## src/rtl/dpram_frame_reader.sv

```systemverilog
// Read-side engine for the sample DPRAM: streams a circular frame out through a
// credit-controlled skid FIFO that hides the RAM read latency.
module dpram_frame_reader #(
    parameter int ADDR_WIDTH = 13,
    parameter int DATA_WIDTH = 11,
    parameter int RD_LATENCY = 1,
    parameter int FIFO_DEPTH = RD_LATENCY + 2
) (
    input  logic                  clk,
    input  logic                  rst,
    input  logic                  start,
    input  logic [ADDR_WIDTH-1:0] start_addr,
    input  logic [ADDR_WIDTH:0]   frame_len,
    input  logic                  abort,
    output logic [ADDR_WIDTH-1:0] ram_addr,
    output logic                  ram_rd_en,
    input  logic [DATA_WIDTH-1:0] ram_rd_data,
    output logic [DATA_WIDTH-1:0] m_data,
    output logic                  m_valid,
    input  logic                  m_ready,
    output logic                  m_last,
    output logic                  busy,
    output logic                  done
);

    // state    | meaning
    // ST_IDLE  | waiting for start
    // ST_READ  | issuing RAM reads, gated by FIFO credit
    // ST_DRAIN | all reads issued, waiting for the last beat to handshake
    localparam logic [1:0] ST_IDLE  = 2'd0;
    localparam logic [1:0] ST_READ  = 2'd1;
    localparam logic [1:0] ST_DRAIN = 2'd2;

    localparam int LEN_W = ADDR_WIDTH + 1;
    localparam int CW    = $clog2(FIFO_DEPTH + RD_LATENCY + 1);
    localparam int PW    = $clog2(FIFO_DEPTH);

    logic [1:0]            state_q, state_d;
    logic [ADDR_WIDTH-1:0] rd_addr_q, rd_addr_d;
    logic [LEN_W-1:0]      rd_left_q, rd_left_d;
    logic [LEN_W-1:0]      out_left_q, out_left_d;
    logic [RD_LATENCY-1:0] pipe_q, pipe_d;
    logic [PW-1:0]         wr_ptr_q, wr_ptr_d;
    logic [PW-1:0]         rd_ptr_q, rd_ptr_d;
    logic [CW-1:0]         count_q, count_d;
    logic                  done_q, done_d;

    logic [DATA_WIDTH-1:0] fifo_mem [FIFO_DEPTH];
    logic [CW-1:0]         inflight_c;
    logic                  rd_en_c;
    logic                  push_c;
    logic                  pop_c;

    always_comb begin
        inflight_c = '0;
        for (int i = 0; i < RD_LATENCY; i++) begin
            inflight_c = inflight_c + CW'(pipe_q[i]);
        end
    end

    // Credit covers both stored samples and reads still in the RAM pipe.
    assign rd_en_c = (state_q == ST_READ) && (rd_left_q != '0) &&
                     ((count_q + inflight_c) < CW'(FIFO_DEPTH));
    assign push_c  = pipe_q[RD_LATENCY-1];
    assign pop_c   = m_valid && m_ready;

    assign m_valid   = (count_q != '0);
    assign m_data    = m_valid ? fifo_mem[rd_ptr_q] : '0;
    assign m_last    = m_valid && (out_left_q == LEN_W'(1));
    assign ram_addr  = rd_addr_q;
    assign ram_rd_en = rd_en_c;
    assign busy      = (state_q != ST_IDLE);
    assign done      = done_q;

    always_comb begin
        state_d    = state_q;
        rd_addr_d  = rd_addr_q;
        rd_left_d  = rd_left_q;
        out_left_d = out_left_q;
        wr_ptr_d   = wr_ptr_q;
        rd_ptr_d   = rd_ptr_q;
        done_d     = 1'b0;
        count_d    = count_q + CW'(push_c) - CW'(pop_c);

        pipe_d    = '0;
        pipe_d[0] = rd_en_c;
        for (int i = 1; i < RD_LATENCY; i++) begin
            pipe_d[i] = pipe_q[i-1];
        end

        if (push_c) begin
            wr_ptr_d = (wr_ptr_q == PW'(FIFO_DEPTH - 1)) ? '0 : wr_ptr_q + PW'(1);
        end
        if (pop_c) begin
            rd_ptr_d   = (rd_ptr_q == PW'(FIFO_DEPTH - 1)) ? '0 : rd_ptr_q + PW'(1);
            out_left_d = out_left_q - LEN_W'(1);
        end

        case (state_q)
            ST_IDLE: begin
                if (start) begin
                    if (frame_len == '0) begin
                        done_d = 1'b1;
                    end else begin
                        rd_addr_d  = start_addr;
                        rd_left_d  = frame_len;
                        out_left_d = frame_len;
                        state_d    = ST_READ;
                    end
                end
            end
            ST_READ: begin
                if (rd_en_c) begin
                    rd_addr_d = rd_addr_q + ADDR_WIDTH'(1);
                    rd_left_d = rd_left_q - LEN_W'(1);
                    if (rd_left_q == LEN_W'(1)) begin
                        state_d = ST_DRAIN;
                    end
                end
            end
            ST_DRAIN: begin
                if (pop_c && m_last) begin
                    state_d = ST_IDLE;
                    done_d  = 1'b1;
                end
            end
            default: state_d = ST_IDLE;
        endcase

        // Abort drops everything, including returns still in the RAM pipe.
        if (abort) begin
            state_d    = ST_IDLE;
            rd_left_d  = '0;
            out_left_d = '0;
            pipe_d     = '0;
            wr_ptr_d   = '0;
            rd_ptr_d   = '0;
            count_d    = '0;
            done_d     = 1'b0;
        end
    end

    always_ff @(posedge clk) begin
        if (rst) begin
            state_q    <= ST_IDLE;
            rd_addr_q  <= '0;
            rd_left_q  <= '0;
            out_left_q <= '0;
            pipe_q     <= '0;
            wr_ptr_q   <= '0;
            rd_ptr_q   <= '0;
            count_q    <= '0;
            done_q     <= 1'b0;
        end else begin
            state_q    <= state_d;
            rd_addr_q  <= rd_addr_d;
            rd_left_q  <= rd_left_d;
            out_left_q <= out_left_d;
            pipe_q     <= pipe_d;
            wr_ptr_q   <= wr_ptr_d;
            rd_ptr_q   <= rd_ptr_d;
            count_q    <= count_d;
            done_q     <= done_d;
        end
    end

    always_ff @(posedge clk) begin
        if (push_c && !abort && !rst) begin
            fifo_mem[wr_ptr_q] <= ram_rd_data;
        end
    end

endmodule

```

## config.mk

```make
export PLATFORM = ihp-sg13g2
export DESIGN_NAME = dpram_frame_reader
export DESIGN_NICKNAME = d
export VERILOG_FILES = /design/src/rtl/dpram_frame_reader.sv
export SDC_FILE = /design/constraint.sdc
export NUM_CORES = 1
export LEC_CHECK = 0
export BUFFER_PORTS_ARGS = -buffer_cell sg13g2_buf_2
export CAP_MARGIN = 10
export CORE_ASPECT_RATIO = 1.1
export CORE_MARGIN = 22
export CORE_UTILIZATION = 40
export DETAILED_ROUTE_END_ITERATION = 7
export HOLD_SLACK_MARGIN = 0.1
export PLACE_DENSITY = 0.57
export SYNTH_ARGS = -nofsm -noshare
export SYNTH_HDL_FRONTEND = slang
export SYNTH_SLANG_ARGS = --single-unit
```

## constraint.sdc

```tcl
create_clock -name clk -period 2.3 [get_ports clk]
set_input_delay 0.46 -clock clk [delete_from_list [all_inputs] [get_ports clk]]
set_output_delay 0.46 -clock clk [all_outputs]
set_load 0.03 [all_outputs]
```

==> results of run 1 <==
[power by group through the flow]
| stage | registers, mW | clock network, mW | logic [mW] |
|---|---|---|---|
| final | 2.19 | 1.54 | 0.308 |
| after global routing | 2.20 | 1.64 | 0.343 |
| after CTS | 2.19 | 1.58 | 0.307 |
| after detailed placement | 2.21 | 0 | 0.305 |
| after global placement | 2.21 | 0 | 0.303 |
| after floorplan | 2.21 | 0 | 0.222 |
[tightest hold or removal path: stages (launching register included)]
cell and delay [ns]:
dfrbpq_1 0.18, nand3_1 0.04, o21ai_1 0.05
[routing by layer]
metal	track usage	vias to the layer above
Metal1	-	2181
Metal2	0.161	1812
Metal3	0.0986	106
Metal4	0.00160	0
Metal5	0	-
[flip-flops by register name, indices dropped and copies added (netlist names), named ones only]
signal,cells
done,1
wr_ptr_q,2
fifo_mem,33
count_q,3
pipe_q,1
state_q,2
rd_ptr_q,2
out_left_q,14
ram_addr,13
rd_left_q,14
[cell type report]
| type | count | area [sq um] |
|---|---|---|
| Clock inverter | 9 | 49.0 |
| Multi-Input combinational cell | 393 | 3990 |
| Tie cell | 87 | 631 |
| Timing Repair Buffer | 105 | 909 |
| Inverter | 13 | 74.4 |
| Fill cell | 1305 | 11300 |
| Clock buffer | 17 | 749 |
| Sequential cell | 87 | 4260 |
[cells in the mapped netlist, types with 2 or more instances]
cell type and instances:
nor3_1 22, mux2_1 38, and2_1 11, nand4_1 6, xor2_1 2, inv_2 2, nor4_2 3, or3_1 2
a21oi_1 64, buf_8 10, buf_16 2, nand2b_1 17, buf_2 4, dfrbpq_1 87, o21ai_1 51, xnor2_1 12
inv_1 11, and3_1 2, buf_4 3, or2_1 14, nand2_1 52, nor2_1 42, nor4_1 11, a22oi_1 7
nand3_1 10, a221oi_1 6, buf_1 20, nor2b_1 10, nand3b_1 2
[through the flow]
stage	hold WS, ns	cell area (sq um)	util
finish	0.310	10700	0.486
detailed placement	0.299	9870	0.450
CTS	0.307	10700	0.486
global route	0.327	10700	0.486
floorplan	0.267	9510	-
global placement	0.286	9870	0.450
[kinds of logic after synthesis]
group / synth area share
muxes: 0.0776
DFF: 0.479
other: 0.000817
buffers and inverters: 0.0704
AOI/OAI and AO/OA: 0.137
and+or+nand+nor: 0.212
xor gates and xnor gates: 0.0229
[final timing paths]
| kind | slack, ns | depth (start not counted) | from | end |
|---|---|---|---|---|
| max | 0.31 | 5 | pipe_q | ram_rd_en |
| min | 0.31 | 2 | rd_left_q[10] | rd_left_q[10] |
| max reg2reg | 0.45 | 8 | pipe_q | ram_addr[0] |
| min reg2reg | 0.31 | 2 | rd_left_q[10] | rd_left_q[10] |
==> summary by stage, run 1 <==
STA
The final critical-path required period is 1.99 ns. The maximum clock frequency is 503 MHz. Setup violations remaining at the end of the flow were counted as 0. The worst path setup slack after routing is 0.312 ns. The max-fanout violation count is 1. The count of endpoints failing hold in the final timing report is 0.

The final count of pins violating max slew is 0. Setup repair after global routing left no endpoint under its margin. The aggregate negative setup slack is 0 ns. Headroom to the max-slew limit came out at 0.792. At the pin with the least slew margin, the transition time is 0.521 ns. The final setup skew is 0.00919 ns. Of the available clock period, the critical path in the final layout requires 0.864.

Die
The die covers 37,300 sq um. The initial utilization of the core area, before any placement, comes to 0.405. The area of the core is 21,900 sq um.

From bottom edge to top edge, the die measures 200 um. Tap insertion was completed with 0 tapcells. The die span in x is 186 um. The total number of placement rows is 41. The I/O pin count is 72.

Synthesis
Of all cell types, the one taking the most synthesized area is dfrbpq_1. The flip-flop cell with the highest count after synthesis is dfrbpq_1. By area the synthesized netlist is led by dfrbpq_1, mux2_1, a21oi_1. Of the synthesized area, sequential elements account for 0.479. For this run, the number of Yosys warnings is 1. The netlist uses 39 different library cells. In this run, synthesis produced a sequential element count of 87. The cell area after technology mapping is 8890 sq um. The synthesized instance count is 533. Of the post-synthesis cell area, the dominant cell type holds 0.479. The mean instance size in the synthesized netlist is 16.7 sq um.

Setup path
The kind of start point of the critical path is a register. Together, buffers and inverters on the worst path number 2. The type of destination of the critical path is an output port.

Of all nets on the critical path, the largest fanout is 6. The cell with the biggest individual delay on the critical path is a221oi_1. The critical path goes through buf_1, o21ai_1, nand2b_1, a221oi_1, buf_2. The cell family contributing the most delay on the critical path is compound AO/OA/AOI/OAI gates. For the worst setup path, the data required time is 1.84 ns. At the worst endpoint, the arrival time is 1.53 ns. The largest stage delay on the critical path is 0.44 ns.

The worst setup path is of the reg -> out kind.

Clocking
The largest buffer count on any clock path is 2. The tree is rooted in a buf_8. The number of sinks handled by clock tree synthesis is 87. The clock reaches the later pin of the worst-skew pair after 0.30 ns. After clock tree synthesis, the clock-pin slew on the worst setup and hold paths is 0.03 ns. The total CTS buffers is 17.

The post-CTS setup buffer count is 0. The count of hold-fix buffers inserted at cts is 0. The count of H-tree levels built during CTS is 4. The number of resized instances in the post-cts repair step is 0. TritonCTS built the clock tree.

Drt
For this run, design rule violations remaining after detail routing come to 0. After the first detailed-routing iteration, the DRC count stood at 149. The uppermost metal layer occupied by signal nets is Metal4.

The post-detailed-routing wire length is 17,200 um. The average wire per cell in the routed design is 24.2 um. The detailed-route via count is 4,099.

Once detail routing completed, the nets flagged for antenna violations numbered 0. Dividing the detail-routed via count by the number of cells gives 5.77. In the detailed route, the total length drawn on Metal3 is 7520 um. The routed design uses 564 um of Metal4 wire. The length of routed wiring on Metal2 is 9130 um. For this run, the detailed router's first-pass iteration total came to 4.

Power
Of the total power, registers draw 0.542. The total power consumption of the routed design is 4.04 mW. VDD sags by at most 10.7 mV. In this run the power spent charging and discharging nets is 0.711 mW. The share of total power in the clock network is 0.382.

Of the total power, combinational logic draws 0.076. The internal power of the cells is 3.33 mW. Summed over all cells, the static leakage comes to 758 nW. Of the total power, the share spent switching nets is 0.176. The power per standard cell area is 379 nW/um^2.

Outcome
The run finished, with violations left. The checks that failed: fanout limit.

Placement
The number of placed instances with taps included is 685. Detailed placement finished with a half-perimeter wire length of 13,600 um. During placement, the flow inserted port buffers numbering 71. The final estimated routing congestion in global placement is 0.522.

OpenSTA, run right after detailed placement, puts the worst setup slack at 0.438 ns.

Run
Max-cap violations in this run came to 0.

Finish
The final layout net count is 747. The ratio of cells with drive above 1 in the final layout is 0.142. The area added between synthesis and finish is 20.0%. The count of antenna diodes in the layout is 0. Excluding fillers, the count of instances in the completed layout stands at 711. In the layout the commonest cells are dfrbpq_1, tiehi, buf_2, a21oi_1, nand2_1.

GRT
The via count of the first global-routing pass is 4,166. The total global-route track usage is 0.0634. Entering global routing, the biggest net connects 17 pins.

For this run the aggregate overflow at the end of global routing stands at 0. The first global-routing pass estimated 26,700 um of wire. The initial antenna violation count is 0.

Worst hold path
The path type of the worst min-delay path is reg -> reg.
(Power assumes the default switching activity.)
==> run 2, diff against run 1 <==
CELL_PAD_IN_SITES_DETAIL_PLACEMENT = 0   (was unset)
CELL_PAD_IN_SITES_GLOBAL_PLACEMENT = 1   (was unset)
PLACE_DENSITY = 0.69   (was 0.57)
==> run 2 against run 1 <==
  * The run still ends with fanout limit unresolved
  * Clock power is essentially flat
  * Die area is the same
  * Critical path depth shrank 1
  * Register-to-register slack gained 0.12 ns
  * Utilization grew 0.12 points
  * First-iteration DRC count grew 42%
  * Non-clock buffer count grew 6
  * Final cell count grew 0.84%
  * Sequential power is essentially flat
==> summary by stage, run 2 (synthesized netlist as in run 1, its figures left out) <==
Die
The total number of placement rows is 41. The die extent in y is 200 um. The I/O pin count is 72. The die span in x is 186 um. In this run the standard cell core region covers 21,900 sq um. Tap insertion was completed with 0 tapcells.

The die covers 37,300 sq um. For this configuration, the core starts out at a cell density of 0.405.

Clocking
The count of hold-fix buffers inserted at cts is 0. The largest buffer count on any clock path is 2. After clock tree synthesis, the clock-pin slew on the worst setup and hold paths is 0.03 ns. TritonCTS built the clock tree. In this run the number of H-tree levels came out at 4. The number of sinks handled by clock tree synthesis is 87. The cell at the root of the clock tree is buf_8. The total CTS buffers is 17. Post-CTS repair changed the size of 0 cells. The source-to-sink clock delay at the later pin of the worst-skew pair is 0.30 ns. Once the clock tree was built, the setup fixing pass inserted 0 buffers.

Setup path
The worst register-to-register path ends at ram_addr[3]. The worst path required time is 1.84 ns. The kind of start point of the critical path is a register.

The cell with the biggest individual delay on the critical path is nor4_1. The worst reg-to-reg path cell count is 8. The type of the setup path with the least slack is reg -> out. The startpoint of the lowest-slack register-to-register path is count_q[0]. The critical path arrival is 1.38 ns. In this run the worst setup path begins at out_left_q[3].

The setup check on the worst reg-to-reg path leaves a slack of 0.57 ns. The largest stage delay on the critical path is 0.26 ns. The critical path goes through or3_1, or4_1, nor4_1, buf_2.

The largest driver fanout on the critical path is 4. The worst setup path is captured at an output port.

Drt
The routed design uses 8020 um of Metal3 wire. The post-detailed-routing wire length is 17,700 um. The antenna violation net count after detailed routing is 0. The first routing iteration left 211 violations. The detailed-routing iteration count for the pre-antenna-repair pass is 4. The length of routed wiring on Metal2 is 9290 um.

After detailed routing, the average wire length per cell comes to 24.7 um. The detailed-routed wire length on Metal4 is 435 um. The post-detailed-route DRC marker count is 0.

The detailed-route via count is 4,106. Dividing the detail-routed via count by the number of cells gives 5.73.

STA
The final count of pins violating max slew is 0. Clock skew on the completed layout was measured at 0.00558 ns. The max-fanout violation count came to 1. Setup repair after global routing left no endpoint under its margin. The maximum clock frequency is 544 MHz. In this run the tightest slew margin relative to its limit is 0.818. After routing, the total negative slack on setup checks comes to 0 ns.

The total setup violations reported at the end of the flow is 0. The count of endpoints failing hold in the final timing report is 0. The pin slew with the least headroom to its limit is 0.457 ns.

The final critical-path required period is 1.84 ns. In the finished design, the share of the clock period the worst path needs comes to 0.799. Across all setup checks in the final design, the least slack found is 0.463 ns.

Finish
The flip-flop count of the largest register after layout is 33. Counting the fill cells in the layout gives 1,332. In the final layout, the share of cells above drive strength 1 is 0.138. Ranked by flip-flop count, first place goes to fifo_mem. For this run, the post-layout net count is 753. Leaving out fill and tap cells, the most frequent cells in the layout are dfrbpq_1, tiehi, buf_2, a21oi_1, nand2_1. The count of antenna diodes in the layout is 0. In the final layout, the registers with the most flip-flops are fifo_mem (33), out_left_q (14), rd_left_q (14). Relative to the synthesized area, the layout overhead comes to 20.3%.

Placement
The final estimated routing congestion in global placement is 0.516. The worst slack after detailed placement is 0.335 ns. The quantity of I/O buffers inserted on ports is 71. The sum of net half-perimeters after detailed placement is 14,000 um.

Power
The maximum vdd ir drop is 3.73 mV. The leakage component of the power is 748 nW. For this design the ratio of total power to cell area is 378 nW/um^2.

GRT
The initial antenna violation count came to 0. After global routing, the most crowded layer is Metal2. The first-pass GRT wire length is 27,600 um. In the global route stage, Metal3 resource usage came out at 0.108. The via count of the first global-routing pass was 4,372. For this run, the total global-route usage over all layers was measured as 0.0659. The largest net degree at the start of global routing is 17. After global routing the overflow that remains totals 0. The global-route track usage on Metal4 is 0.

The fraction of Metal2 tracks used by global routing is 0.162.

Worst hold path
The min-delay analysis places its worst path in the category reg -> reg. The worst hold path startpoint is rd_left_q[10]. Counting instances, the worst hold path has a depth of 2. The endpoint with the worst hold slack is rd_left_q[10].

Run
Max-cap violations in this run came to 0.

Outcome
The checks that failed: fanout limit. The flow ran to the end, but the final reports show violations.
[run 2: changes by cell type in the layout (fill, tap and decap cells not counted), sizes merged]
cell and change:
buf +6
[run 2: how the worst max path moves through the flow]
stage	slack, ns	to
after detailed placement	0.33	ram_addr[10]
after floorplan	0.76	ram_addr[10]
after global routing	0.33	ram_rd_en
after global placement	0.42	ram_addr[10]
final	0.46	m_last
after CTS	0.39	ram_rd_en
[run 2: power by group]
part           internal [mW]  total (mW)  switching [mW]
clock                   1.05        1.54           0.485
sequential              2.15        2.19          0.0419
combinational          0.128       0.309           0.181
total                   3.33        4.04           0.708
[run 2: layout make-up]
cell class / instances / area (sq um) / area share
Inverter: 13 / 74.4 / 0.00696
Multi-Input combinational cell: 393 / 3990 / 0.373
Clock buffer: 17 / 749 / 0.0701
Clock inverter: 9 / 49.0 / 0.00458
Tie cell: 87 / 631 / 0.0590
Timing Repair Buffer: 111 / 934 / 0.0874
Sequential cell: 87 / 4260 / 0.399
[run 2: critical path, delay by kind of cell (launching register included)]
kind / cells / cell delay (ns)
buffers and inverters: 1 / 0.19
flip-flops: 1 / 0.21
AND/OR/NAND/NOR: 3 / 0.68
[run 2: through the flow]
stage | std cells | utilization | power, mW | area [sq um] | hold slack [ns]
after floorplan | 619 | - | 2.44 | 9510 | 0.267
after global placement | 691 | 0.451 | 2.52 | 9900 | 0.286
after detailed placement | 691 | 0.451 | 2.52 | 9900 | 0.294
after CTS | 717 | 0.487 | 4.07 | 10700 | 0.303
after global routing | 717 | 0.487 | 4.17 | 10700 | 0.324
final | 717 | 0.487 | 4.04 | 10700 | 0.309
[run 2: per-layer routing]
layer,share of wire,vias up
Metal1,-,2194
Metal2,0.52,1836
Metal4,0.025,0
Metal3,0.45,76
Metal5,0,-
==> run 3, diff against run 2 <==
ABC_AREA = 1   (was unset)
PLACE_DENSITY = 0.71   (was 0.69)
clock period = 1.8 ns   (was 2.3 ns; I/O delays follow)
==> run 3 against run 2 <==
  * The run still ends with fanout limit unresolved
  * Register-to-register slack got worse by 0.33 ns
  * Synthesized cell count increased by 17%
  * Routed wire length increased by 0.92%
  * Critical endpoint is now ram_rd_en
==> summary by stage, run 3 <==
Outcome
The run finished, with violations left. The final reports fail on fanout limit.

Clocking
In this run the number of H-tree levels came out at 4. CTS saw 87 sinks. After clock tree synthesis, the flow added hold-fix buffers numbering 0. The root buffer cell chosen for the clock tree is buf_8. The clock transition time at the flip-flop clock pins of the worst setup and hold paths is 0.03 ns.

The source-to-sink clock delay at the later pin of the worst-skew pair is 0.30 ns. The total CTS buffers is 17. TritonCTS built the clock tree. The clock passes through at most 2 buffers.

Synthesis
Synthesis produced 626 cells. For this run, the number of Yosys warnings is 1. The flip-flop cell with the highest count after synthesis is dfrbpq_1.

The sequential element share of the synthesized area is 0.484. The number of unique standard cell types used by synthesis is 30. The mean instance size in the synthesized netlist is 14.1 sq um. The cell area after technology mapping is 8810 sq um. Counting instances in the post-synthesis netlist gives the leading cell types as nand2_1, o21ai_1, dfrbpq_1, a21oi_1, inv_1. The share of the synthesized area in the top cell type is 0.484. The most instantiated library cell after synthesis is nand2_1. Yosys attributes the largest share of cell area to dfrbpq_1, o21ai_1, nand2_1. The dominant cell type by area after synthesis is dfrbpq_1. The synthesized design contains 87 register bits.

STA
The headroom to the max-slew limit is 0.873. The count of endpoints failing hold in the final timing report is 0. The aggregate negative setup slack is 0 ns. Setup repair after global routing left no endpoint under its margin.

The maximum clock frequency is 628 MHz. The pin slew with the least headroom to its limit is 0.318 ns. The final setup skew is 0.00564 ns. The max-fanout violation count is 1. The final count of pins violating max slew is 0.

The portion of the clock cycle consumed by the worst path in the final layout is 0.884. Counting I/O delays and the setup requirement, the final critical path takes 1.59 ns. Setup violations remaining at the end of the flow were counted as 0.

Finish
The sequential cells in the finished layout cover a total of 4260 sq um. The library cells used most frequently in the layout, excluding fill and tap cells, are nand2_1, o21ai_1, dfrbpq_1, tiehi, a21oi_1. The final layout net count is 861.

The footprint of the multi-input gates is 3880 sq um. After routing the design area is 11,000 sq um. The area added between synthesis and finish is 24.4%. Of the cells placed in the final design, the portion with a size suffix greater than 1 is 0.137.

The count of antenna diodes in the layout is 0. The flip-flop count of the largest register after layout is 33. In the final layout, the registers with the most flip-flops are fifo_mem (33), out_left_q (14), rd_left_q (14). The register with the most flip-flops is fifo_mem. The number of fill cells is 1,311. Leaving out fill and tap cells, the most frequent cell in the layout is nand2_1.

Die
The flow inserted 0 tap cells. The area of the core is 21,900 sq um. The initial utilization of the core area, before any placement, comes to 0.403.

The die area is 37,000 sq um. The die extent in y is 200 um. In this run the count of I/O pins placed on the die edge is 72. The initialized floorplan defines 41 standard-cell rows. Measured along the x axis, the die boundary spans 186 um.

Power
In this run the power density over the cells is 476 nW/um^2. The share of total power in the clock network is 0.377. The maximum vdd ir drop is 12.1 mV. The leakage component of the power is 731 nW. The switching power is 0.956 mW.

The internal portion of the total power is 4.26 mW. The proportion of total power due to net switching is 0.183. The share of total power dissipated in sequential elements is 0.537. The share of total power dissipated in combinational logic is 0.087.

Drt
After detailed routing, the average wire length per cell comes to 21.7 um. The initial detailed-routing violation count is 207. The post-detailed-route DRC marker count is 0. The first detailed-routing pass took 4 iterations.

The detailed router put a total of 9780 um of wire on Metal2. The routed length on Metal3 is 7830 um. The antenna violation net count after detailed routing is 0. For this block, the routed nets add up to 17,900 um of wire. The detailed-route via count is 4,405.

The detailed-route vias per instance is 5.34. The routed design uses 299 um of Metal4 wire.

Setup path
The minimum setup slack among reg-to-reg paths is 0.24 ns. The largest driver fanout on the critical path is 4. The worst path required time is 1.44 ns.

STA classifies the critical path startpoint as a register. The worst setup path is captured at an output port. By startpoint and endpoint, the worst setup path is classified as reg -> out. The critical path arrival is 1.23 ns. The critical path launch point is rd_left_q[0].

The startpoint of the lowest-slack register-to-register path is count_q[0].

GRT
The largest net degree at the start of global routing is 17. The initial antenna violation count was 0. The first global-routing pass estimated 28,200 um of wire. The via count of the first global-routing pass came to 4,570. The global-route track usage on Metal4 is 0.000737. The fraction of Metal2 tracks used by global routing is 0.168. The global routing Metal3 resource utilization is 0.107. The total global-route track usage is 0.0672. The global routing's busiest layer is Metal2. Global routing finished with a remaining overflow of 0.

Placement
The final estimated routing congestion in global placement is 0.521. Summing all placed instances gives a cell area of 10,200 sq um. The quantity of I/O buffers inserted on ports is 71.

The sum of net half-perimeters after detailed placement is 14,500 um.

Worst hold path
The worst hold path begins at rst. The path class of the tightest hold or removal check is in -> reg.

Run
Max-cap violations in this run came to 0.
-- run 3: changes by cell type in the layout (fill, tap and decap cells not counted), moves of 6 or more --
cell	change
a22oi_1	-6
nand3_1	+22
nand2_1	+51
mux2_1	-38
xnor2_1	-6
nor3_1	-14
nor4_1	-6
o21ai_1	+45
nor2_1	-7
inv_1	+53
and2_1	-8
a21oi_1	+15
or2_1	-14
a221oi_1	-6
-- run 3: routing by layer --
layer   share of wire  vias to the layer above
Metal2           0.55                     1894
Metal3           0.44                       67
Metal4          0.017                        0
Metal5              0                        -
Metal1              -                     2444
-- run 3: final cells by class --
| class | count | share of cell area |
|---|---|---|
| clock buffer | 17 | 0.0683 |
| clock inverter | 9 | 0.00447 |
| inverter | 66 | 0.0331 |
| multi-input combinational | 437 | 0.353 |
| sequential | 87 | 0.389 |
| tie | 87 | 0.0576 |
| timing repair buffer | 122 | 0.0945 |
-- run 3: power by group through the flow --
stage	sequential, mW	clock, mW	combinational (mW)
3_5_place_dp	2.82	0	0.447
5_1_grt	2.81	2.07	0.509
6_report	2.80	1.96	0.452
2_1_floorplan	2.83	0	0.288
4_1_cts	2.80	2.01	0.449
3_3_place_gp	2.82	0	0.443
-- run 3: logic make-up (layout without fill, tap and decap cells) --
family | count (synthesis) | count (layout) | synth area share
AOI/OAI and AO/OA | 180 | 180 | 0.187
and+or+nand+nor | 248 | 248 | 0.237
other | 1 | 87 | 0.000824
buffers and inverters | 101 | 214 | 0.0764
xor gates and xnor gates | 9 | 9 | 0.0148
DFF | 87 | 87 | 0.484
-- run 3: critical path, stage by stage, from the launching register on --
cell and delay [ns]:
dfrbpq_1 0.21, nor2_2 0.09, nand3_1 0.14, nor3_2 0.16, a21oi_2 0.12, nand2_1 0.07, inv_1 0.04, buf_2 0.11
-- run 3: through the flow --
step	hold slack, ns	total power, mW	std cells	utilization	setup slack, ns
floorplan	0.262	3.12	712	-	0.374
global placement	0.277	3.26	798	0.464	0.235
detailed placement	0.281	3.27	798	0.464	0.220
CTS	0.192	5.25	824	0.501	0.00427
global route	0.201	5.39	825	0.501	0.0762
finish	0.207	5.21	825	0.501	0.208
-- run 3: path summary, 6_finish.rpt --
check | endpoint | depth (start not counted)
worst min register to register | fifo_mem[0][7] | 2
worst max-delay path | ram_rd_en | 7
worst min-delay path | ram_addr[12] | 2
worst max register to register | ram_addr[5] | 9
-- run 3: what timing repair did --
item,4_1_cts,5_1_grt
pin swaps,0,1
setup buffers,0,1
gates resized for setup,1,1
endpoints found under the setup margin,1,1
